**src/rtl/lc3_mem_access_pkg.sv**
```systemverilog
// Shared LC-3 memory-stage definitions: opcode encodings, FSM state type and opcode decode helpers.
package lc3_pkg_hdl;

  localparam logic [3:0] OP_LD  = 4'b0010;
  localparam logic [3:0] OP_LDR = 4'b0110;
  localparam logic [3:0] OP_LDI = 4'b1010;
  localparam logic [3:0] OP_ST  = 4'b0011;
  localparam logic [3:0] OP_STR = 4'b0111;
  localparam logic [3:0] OP_STI = 4'b1011;

  typedef enum logic [1:0] {
    IDLE,
    IND_RD,
    RD,
    WR
  } mem_state_t;

  function automatic logic is_mem_op(input logic [3:0] op);
    logic hit;
    hit = 1'b0;
    case (op)
      OP_LD, OP_LDR, OP_LDI, OP_ST, OP_STR, OP_STI: hit = 1'b1;
      default:                                       hit = 1'b0;
    endcase
    return hit;
  endfunction

  function automatic logic is_store_op(input logic [3:0] op);
    return (op == OP_ST) || (op == OP_STR) || (op == OP_STI);
  endfunction

endpackage

```
**src/rtl/lc3_mem_access_if.sv**
```systemverilog
// Data-memory req/ack port between the LC-3 memory stage (master) and data memory (slave).
interface lc3_mem_access_if #(
  parameter int unsigned ADDR_W = 16,
  parameter int unsigned DATA_W = 16
);

  logic              req;
  logic              we;
  logic [ADDR_W-1:0] addr;
  logic [DATA_W-1:0] wdata;
  logic [DATA_W-1:0] rdata;
  logic              ack;

  modport master (
    output req,
    output we,
    output addr,
    output wdata,
    input  rdata,
    input  ack
  );

  modport slave (
    input  req,
    input  we,
    input  addr,
    input  wdata,
    output rdata,
    output ack
  );

endinterface

```
**src/rtl/lc3_mem_watchdog.sv**
```systemverilog
// Ack watchdog for the LC-3 memory stage: counts busy cycles without an ack and flags expiry.
module lc3_mem_watchdog #(
  parameter int unsigned TIMEOUT_CYCLES = 64
) (
  input  logic clock,
  input  logic reset,
  input  logic active,
  input  logic ack,
  output logic expired
);

  localparam int unsigned CntW = $clog2(TIMEOUT_CYCLES + 1);

  logic [CntW-1:0] cnt_q, cnt_d;

  // Expiry on the last allowed cycle so the abort lands exactly TIMEOUT_CYCLES after req rose.
  assign expired = active && !ack && (cnt_q == CntW'(TIMEOUT_CYCLES - 1));

  always_comb begin
    cnt_d = cnt_q;
    if (!active || ack || expired) begin
      cnt_d = '0;
    end else begin
      cnt_d = cnt_q + 1'b1;
    end
  end

  always_ff @(posedge clock or negedge reset) begin
    if (!reset) begin
      cnt_q <= '0;
    end else begin
      cnt_q <= cnt_d;
    end
  end

endmodule

```
**src/rtl/lc3_mem_access.sv**
```systemverilog
// LC-3 memory-access stage: LD/LDR/LDI reads and ST/STR/STI writes over a req/ack port.
// Optional ack watchdog enabled by defining LC3_MEM_TIMEOUT_EN.
module lc3_mem_access
  import lc3_pkg_hdl::*;
#(
  parameter int unsigned ADDR_W         = 16,
  parameter int unsigned DATA_W         = 16,
  parameter int unsigned TIMEOUT_CYCLES = 64
) (
  input  logic                  clock,
  input  logic                  reset,
  input  logic                  enable_mem,
  input  logic [15:0]           IR_Exec,
  input  logic                  Mem_Control_out,
  input  logic [ADDR_W-1:0]     pcout,
  input  logic [DATA_W-1:0]     M_Data,
  lc3_mem_access_if.master      dmem,
  output logic [DATA_W-1:0]     memout,
  output logic                  mem_valid,
  output logic                  store_done,
  output logic                  stall,
  output logic                  mem_err
);

  mem_state_t        state_q, state_d;
  logic [ADDR_W-1:0] addr_q, addr_d;
  logic [DATA_W-1:0] wdata_q, wdata_d;
  logic [DATA_W-1:0] memout_q, memout_d;
  logic              is_store_q, is_store_d;
  logic              req_q, req_d;
  logic              we_q, we_d;
  logic              mem_valid_q, mem_valid_d;
  logic              store_done_q, store_done_d;
  logic              mem_err_q, mem_err_d;
  logic              accept;
  logic              expired;
  logic [3:0]        opcode;

  assign opcode = IR_Exec[15:12];
  assign accept = enable_mem && is_mem_op(opcode);

  logic unused_ir;
  assign unused_ir = ^IR_Exec[11:0];

`ifdef LC3_MEM_TIMEOUT_EN
  lc3_mem_watchdog #(
    .TIMEOUT_CYCLES(TIMEOUT_CYCLES)
  ) u_watchdog (
    .clock  (clock),
    .reset  (reset),
    .active (state_q != IDLE),
    .ack    (dmem.ack),
    .expired(expired)
  );
`else
  localparam int unsigned UnusedTimeoutCycles = TIMEOUT_CYCLES;
  assign expired = 1'b0;
`endif

  always_comb begin
    state_d      = state_q;
    addr_d       = addr_q;
    wdata_d      = wdata_q;
    memout_d     = memout_q;
    is_store_d   = is_store_q;
    req_d        = req_q;
    we_d         = we_q;
    mem_valid_d  = 1'b0;
    store_done_d = 1'b0;
    mem_err_d    = 1'b0;

    unique case (state_q)
      IDLE: begin
        if (accept) begin
          addr_d     = pcout;
          wdata_d    = M_Data;
          is_store_d = is_store_op(opcode);
          req_d      = 1'b1;
          if (Mem_Control_out) begin
            state_d = IND_RD;
            we_d    = 1'b0;
          end else if (is_store_op(opcode)) begin
            state_d = WR;
            we_d    = 1'b1;
          end else begin
            state_d = RD;
            we_d    = 1'b0;
          end
        end
      end
      IND_RD: begin
        // Pointer fetched: req stays up and retargets the final access.
        if (dmem.ack) begin
          addr_d = ADDR_W'(dmem.rdata);
          if (is_store_q) begin
            state_d = WR;
            we_d    = 1'b1;
          end else begin
            state_d = RD;
            we_d    = 1'b0;
          end
        end
      end
      RD: begin
        if (dmem.ack) begin
          memout_d    = dmem.rdata;
          mem_valid_d = 1'b1;
          req_d       = 1'b0;
          state_d     = IDLE;
        end
      end
      WR: begin
        if (dmem.ack) begin
          store_done_d = 1'b1;
          req_d        = 1'b0;
          we_d         = 1'b0;
          state_d      = IDLE;
        end
      end
      default: state_d = IDLE;
    endcase

    // Watchdog only fires without an ack, so no completion pulse is pending here.
    if (expired) begin
      state_d   = IDLE;
      req_d     = 1'b0;
      we_d      = 1'b0;
      mem_err_d = 1'b1;
    end
  end

  always_ff @(posedge clock or negedge reset) begin
    if (!reset) begin
      state_q      <= IDLE;
      addr_q       <= '0;
      wdata_q      <= '0;
      memout_q     <= '0;
      is_store_q   <= 1'b0;
      req_q        <= 1'b0;
      we_q         <= 1'b0;
      mem_valid_q  <= 1'b0;
      store_done_q <= 1'b0;
      mem_err_q    <= 1'b0;
    end else begin
      state_q      <= state_d;
      addr_q       <= addr_d;
      wdata_q      <= wdata_d;
      memout_q     <= memout_d;
      is_store_q   <= is_store_d;
      req_q        <= req_d;
      we_q         <= we_d;
      mem_valid_q  <= mem_valid_d;
      store_done_q <= store_done_d;
      mem_err_q    <= mem_err_d;
    end
  end

  assign dmem.req   = req_q;
  assign dmem.we    = we_q;
  assign dmem.addr  = addr_q;
  assign dmem.wdata = wdata_q;

  assign memout     = memout_q;
  assign mem_valid  = mem_valid_q;
  assign store_done = store_done_q;
  assign mem_err    = mem_err_q;
  assign stall      = (state_q != IDLE);

endmodule

```
**src/flat_wrapper.sv**
```systemverilog
// flat-port wrapper written by rule: the top's interface ports become plain ports
module lc3_mem_access_flat import lc3_pkg_hdl::*;
#(
  parameter int unsigned ADDR_W         = 16,
  parameter int unsigned DATA_W         = 16,
  parameter int unsigned TIMEOUT_CYCLES = 64
)
  (clock, reset, enable_mem, IR_Exec, Mem_Control_out, pcout, M_Data, memout, mem_valid, store_done, stall, mem_err, dmem_req, dmem_we, dmem_addr, dmem_wdata, dmem_rdata, dmem_ack);
  lc3_mem_access_if #(.ADDR_W(ADDR_W), .DATA_W(DATA_W)) dmem_i ();
  input  logic clock;
  input  logic reset;
  input  logic enable_mem;
  input  logic [15:0] IR_Exec;
  input  logic Mem_Control_out;
  input  logic [ADDR_W-1:0] pcout;
  input  logic [DATA_W-1:0] M_Data;
  output logic [DATA_W-1:0] memout;
  output logic mem_valid;
  output logic store_done;
  output logic stall;
  output logic mem_err;
  output wire logic [$bits(dmem_i.req)-1:0] dmem_req;
  output wire logic [$bits(dmem_i.we)-1:0] dmem_we;
  output wire logic [$bits(dmem_i.addr)-1:0] dmem_addr;
  output wire logic [$bits(dmem_i.wdata)-1:0] dmem_wdata;
  input wire logic [$bits(dmem_i.rdata)-1:0] dmem_rdata;
  input wire logic [$bits(dmem_i.ack)-1:0] dmem_ack;
  assign dmem_req = dmem_i.req;
  assign dmem_we = dmem_i.we;
  assign dmem_addr = dmem_i.addr;
  assign dmem_wdata = dmem_i.wdata;
  assign dmem_i.rdata = dmem_rdata;
  assign dmem_i.ack = dmem_ack;
  lc3_mem_access #(.ADDR_W(ADDR_W), .DATA_W(DATA_W), .TIMEOUT_CYCLES(TIMEOUT_CYCLES)) u_core (.clock(clock), .reset(reset), .enable_mem(enable_mem), .IR_Exec(IR_Exec), .Mem_Control_out(Mem_Control_out), .pcout(pcout), .M_Data(M_Data), .dmem(dmem_i), .memout(memout), .mem_valid(mem_valid), .store_done(store_done), .stall(stall), .mem_err(mem_err));
endmodule
```
**config.mk**
```make
export PLATFORM = asap7
export DESIGN_NAME = lc3_mem_access_flat
export DESIGN_NICKNAME = d
export VERILOG_FILES = /design/src/rtl/lc3_mem_access_pkg.sv /design/src/rtl/lc3_mem_access_if.sv /design/src/rtl/lc3_mem_watchdog.sv /design/src/rtl/lc3_mem_access.sv /design/src/flat_wrapper.sv
export SDC_FILE = /design/constraint.sdc
export NUM_CORES = 1
export LEC_CHECK = 0
export BUFFER_PORTS_ARGS = -buffer_cell BUFx2_ASAP7_75t_R
export CAP_MARGIN = 10
export CELL_PAD_IN_SITES_DETAIL_PLACEMENT = 1
export CELL_PAD_IN_SITES_GLOBAL_PLACEMENT = 2
export CORE_MARGIN = 1
export CORE_UTILIZATION = 31
export CORNER = TC
export DETAILED_ROUTE_END_ITERATION = 8
export GPL_TIMING_DRIVEN = 0
export PLACE_DENSITY = 0.87
export SETUP_SLACK_MARGIN = 40.0
export SLEW_MARGIN = 40
export SYNTH_ARGS = -nofsm -noshare
export SYNTH_HDL_FRONTEND = slang
export SYNTH_HIERARCHICAL = 1
export SYNTH_MINIMUM_KEEP_SIZE = 0
export SYNTH_SLANG_ARGS = --single-unit
```
**constraint.sdc**
```tcl
# times in ps, capacitances in fF
create_clock -name clock -period 280 [get_ports clock]
set_input_delay 14 -clock clock [delete_from_list [all_inputs] [get_ports clock]]
set_output_delay 14 -clock clock [all_outputs]
set_load 1 [all_outputs]
```
### Word level (Yosys, flattened, before mapping)

Cells that the tools add are included.

* add/subtract/negate cells: 0
* multipliers: 0
* div/mod/pow operators: 0
* $lt $le $gt $ge: 0
* equality and inequality tests: 13
* shift-type cells: 0
* mux-type cells: 23
* bitwise logic cells: 0
* reduce and logical (&&, ||, !) cells: 16

Operators by type and width (count)
* two-way mux 16 bit: 2
* one-hot mux 16 bit (2 select lines): 1
* two-way mux 1 bit: 13
* AND reduction 3 bit: 3
* == test 4 x 2 -> 1 bit, second input constant: 2
* == test 4 x 3 -> 1 bit, second input constant: 2
* == test 4 bit, second input constant: 2
* two-way mux 2 bit: 4
* one-hot mux 2 bit (3 select lines): 1
* nonzero test 2 bit: 3
* OR reduction 6 bit: 1
* == test 2 bit, second input constant: 2
* inequality test 2 x 1 -> 1 bit, second input constant: 2
* inequality test 2 bit, second input constant: 2
* AND reduction 2 bit: 2
* AND reduction 4 bit: 1
* one-hot mux 1 bit (3 select lines): 1
* nonzero test 3 bit: 1
* == test 2 x 1 -> 1 bit, second input constant: 1
* zero test 2 bit: 1
* logical OR 1 bit: 2
* one-hot mux 1 bit (2 select lines): 1
* OR reduction 2 bit: 1
* logical AND 1 bit: 1

* flip-flop bits (word level): 55
* latch bits: 0
* bits in writable memories: 0
* bits in read-only memories: 0
* bits of input ports: 69
* memories: 0

### Longest topological paths before layout

* depth in word-level cells: 7
* gate-level depth with buffers: 6
* depth with buffers taken out: 3

### Worst setup path after synthesis

Ideal clock, no wire load.

* path type: register -> register
* from: register u_core.state_q[1]
* to: register u_core.addr_q[10] (netlist: u_core/dmem.addr[10])
* library setup time: 18.8 ps
* arrival time: 213.5 ps
* path slack: 47.7 ps
* cell stages (with the launch flop): 6
* path buffers: 2
* cells stage by stage: DFFASRHQNx1 > AND4x2 > AO32x1 > BUFx6f > BUFx12f > OA221x2

* cells in the longest elaborated chain, start to end: 3
* elaborated cells between the ends (all ways): 7

RTL lines
* from (decl): line lc3_mem_access.sv:25 `mem_state_t state_q, state_d;`
* from (signal assigned): line lc3_mem_access.sv:145 `state_q <= state_d;`
* == test 2 x 1 -> 1 bit or zero test 2 bit (tied branches): line lc3_mem_access.sv:72 `unique case (state_q)`
* inequality test 2 bit (no source line), or another cell as far along
* AND reduction 3 bit (no source line)
* to (signal assigned): line lc3_mem_access.sv:146 `addr_q <= addr_d;`
* to (decl): line lc3_mem_access.sv:26 `logic [ADDR_W-1:0] addr_q, addr_d;`

Several ways; a longest one is shown, not always the timed one.
A chain may end at the register's enable or synchronous reset.

### Worst setup path after layout

* from: register u_core.state_q[0]
* to: register u_core.addr_q[6] (netlist: u_core/dmem.addr[6])

The elaborated chain is that of the path after synthesis.

==> run metrics <==
per-cell routed wire length 1.901 µm; total core area 123.7 µm²; CTS tree done; worst-case reg-to-reg path depth 6; Top Ports ~120; final hold viol count 0; vias in the first global route 3493; cell total after placement 499; Cell Pwr Density 19120 mW/mm²; cell area after placement 51.89 µm²; final design utilization 48.26%; Hold Crit Class in2reg; area leader, netlist DFFASRHQNx1; RSZ-0062 raised after global routing true; period utilisation layout slightly below 90%; DRT Pass-1 Iters 2; Worst R2R End u_core/dmem.addr[6]; worst path arrival time 288 ps; final weighted congestion in routability-driven placement 0.5797; DR vias 3498; DRT iter0 DRCs 79; Die Y 13.24 µm; CTS H-Tree Depth 2; clock share of power 11.8%; Rel. slew slack 46.72%; Seq/Total Area, Yosys between 50% and 60%; total grt overflow 0; Synth Cell Area approximately 40 µm²; post-synthesis async set-or-reset flop share 100.0%; Post-Layout Cell Count about 600; crit path to u_core/dmem.addr[6]; Initial Util 31.66%; cell-internal power 0.0007520 W; reg2reg start u_core/state_q[0]; FMAX 4087 MHz; r2r setup slk ~35 ps; setup tns final 0 ps; most frequent cell after synthesis INVx1; fraction of layout cells with a size suffix above 1 49.22%; Synth area leaders DFFASRHQNx1, OA221x2, AO21x1; Worst-path clk slew 31 ps; GRT Total Usage under 10%; Vias/cell just under 6; Switching Share around a third; Die Wd 13.24 µm; CTS root buf BUFx4; MaxCap Viol Count 0; P_leak 40.40 nW; final net count 584; Design Area, Final roughly 60 µm²; Worst Setup SP u_core/state_q[0]; Yosys reg bits 55; Reg area 20.85 µm²; post-route ant nets 0; Port Buffers 109; P&R area growth vs syn 52.44%; final wirelength 1137 µm; largest net degree at the start of global routing 50; crit start category flip-flop; clk sinks 55; max-slew violations 0; Antenna diodes 0; fillers 885; Psw 0.0003898 W; Main synth FF type DFFASRHQNx1; worst slew pin tran between 150 and 200 ps; DRC 0; Std-Cell Rows 41; Final setup violation count 0; Final Critical Period ~240 ps; Yosys top cell area share 53.22%; Final HPWL DP 799.7 µm; worst hold slack 2.409 ps; Worst VDD drop 7.409 mV; CTS Buf Count 5; post-synthesis average cell area between 0.15 and 0.2 µm²; run status completed; Ys Warns 33; multi-input logic area 13.82 µm²; Clock Latency Late Sink 60 ps; final clock skew roughly 4.5 ps; Mapped Cells ~250; synth unique cells 25; Comb pwr share 51.2%; synth cell count leaders INVx1, DFFASRHQNx1, AO21x1; Clock Path Buffers 2; CP max FO 6; Seq pwr share 37.0%; Die ar. around 180 µm²; crit end category flip-flop; CP required roughly 320 ps; first-pass GRT wire length 1769 µm; Worst Setup Path Type reg2reg
## registers in the layout, indices dropped and copies added (netlist names)
name	cells
u_core/dmem.wdata	16
u_core/state_q	2
u_core/memout	16
u_core/dmem.addr	16
u_core/dmem.req	1
u_core/dmem.we	1
u_core/is_store_q	1
u_core/mem_valid	1
u_core/store_done	1
## how the worst min path moves through the flow
stage / from / to / slack (ps) / cells after the start
after global placement: M_Data[10] / u_core/dmem.wdata[10] / 41 / 2
after CTS: pcout[1] / u_core/dmem.addr[1] / 0.3 / 3
after detailed placement: M_Data[10] / u_core/dmem.wdata[10] / 42 / 2
final: dmem_rdata[3] / u_core/memout[3] / 2 / 4
after global routing: pcout[1] / u_core/dmem.addr[1] / 0.3 / 3
after floorplan: reset / u_core/dmem.addr[0] / -7 / 0
## timing repair
item,4_1_cts,5_1_grt
resized for setup,1,3
hold buffers,83,3
setup buffers,4,0
gates cloned,0,1
hold endpoints to repair,107,3
pin swaps,1,4
setup endpoints to repair,25,28
## power groups by stage
stage | Clock [W] | Sequential (W) | Combinational, W
4_1_cts | 0.000136 | 0.000423 | 0.000580
3_3_place_gp | 0 | 0.000431 | 0.000538
2_1_floorplan | 0 | 0.000428 | 0.000362
6_report | 0.000134 | 0.000423 | 0.000585
3_5_place_dp | 0 | 0.000433 | 0.000545
5_1_grt | 0.000142 | 0.000428 | 0.000615
## metrics by stage
step	setup WS, ps	power (W)
after floorplan	47.70	0.0007895
after global placement	31.65	0.0009689
after detailed placement	30.43	0.0009772
after CTS	37.19	0.001140
after global routing	29.57	0.001185
final	35.29	0.001142
## worst max-delay path, cell delays in order (launching register included)
cell,delay [ps]
DFFASRHQNx1,63
BUFx6f,22
AND4x2,45
AO32x1,32
BUFx6f,22
BUFx12f,18
OA221x2,23
## cell type report
| type | instances | area share (%) |
|---|---|---|
| flip-flops and latches | 55 | 34.91 |
| repair buffers | 200 | 24.78 |
| multi-input cells | 118 | 23.14 |
| inverters | 58 | 4.248 |
| tie cells | 56 | 4.102 |
| well taps | 82 | 4.004 |
| plain buffers | 21 | 3.198 |
| clock buffers | 7 | 1.489 |
| clock inverters | 1 | 0.1221 |
## per-layer routing
metal  up-vias  global-route usage, %  wire [µm]
M2        1904                  15.66        395
M1        1336                      -          -
M6           0                      0          0
M5           0                  3.730         75
M3         174                  17.35        605
M4          84                  1.979         59
M7           -                      0          0
## cell usage in the layout (no fill, tap or decap), drive strengths merged
cell,n
AOI22,1
AND2,2
AO21,34
OA211,1
AO32,1
AND3,18
BUF,228
INV,59
DFFASRHQN,55
AO221,3
AO211,1
NAND2,4
OR4,16
OR3,1
OA221,16
OA21,1
AND4,18
TIEHI,55
TIELO,1
OA31,1
## logic make-up (layout without fill, tap and decap cells)
group | count (synthesis) | after routing | synth area share, %
buffers and inverters | 79 | 287 | 11.31
DFF | 55 | 55 | 53.22
and+or+nand+nor | 59 | 59 | 14.63
AOI/OAI and AO/OA | 59 | 59 | 20.62
other | 2 | 56 | 0.2233
(Power assumes the default switching activity.)
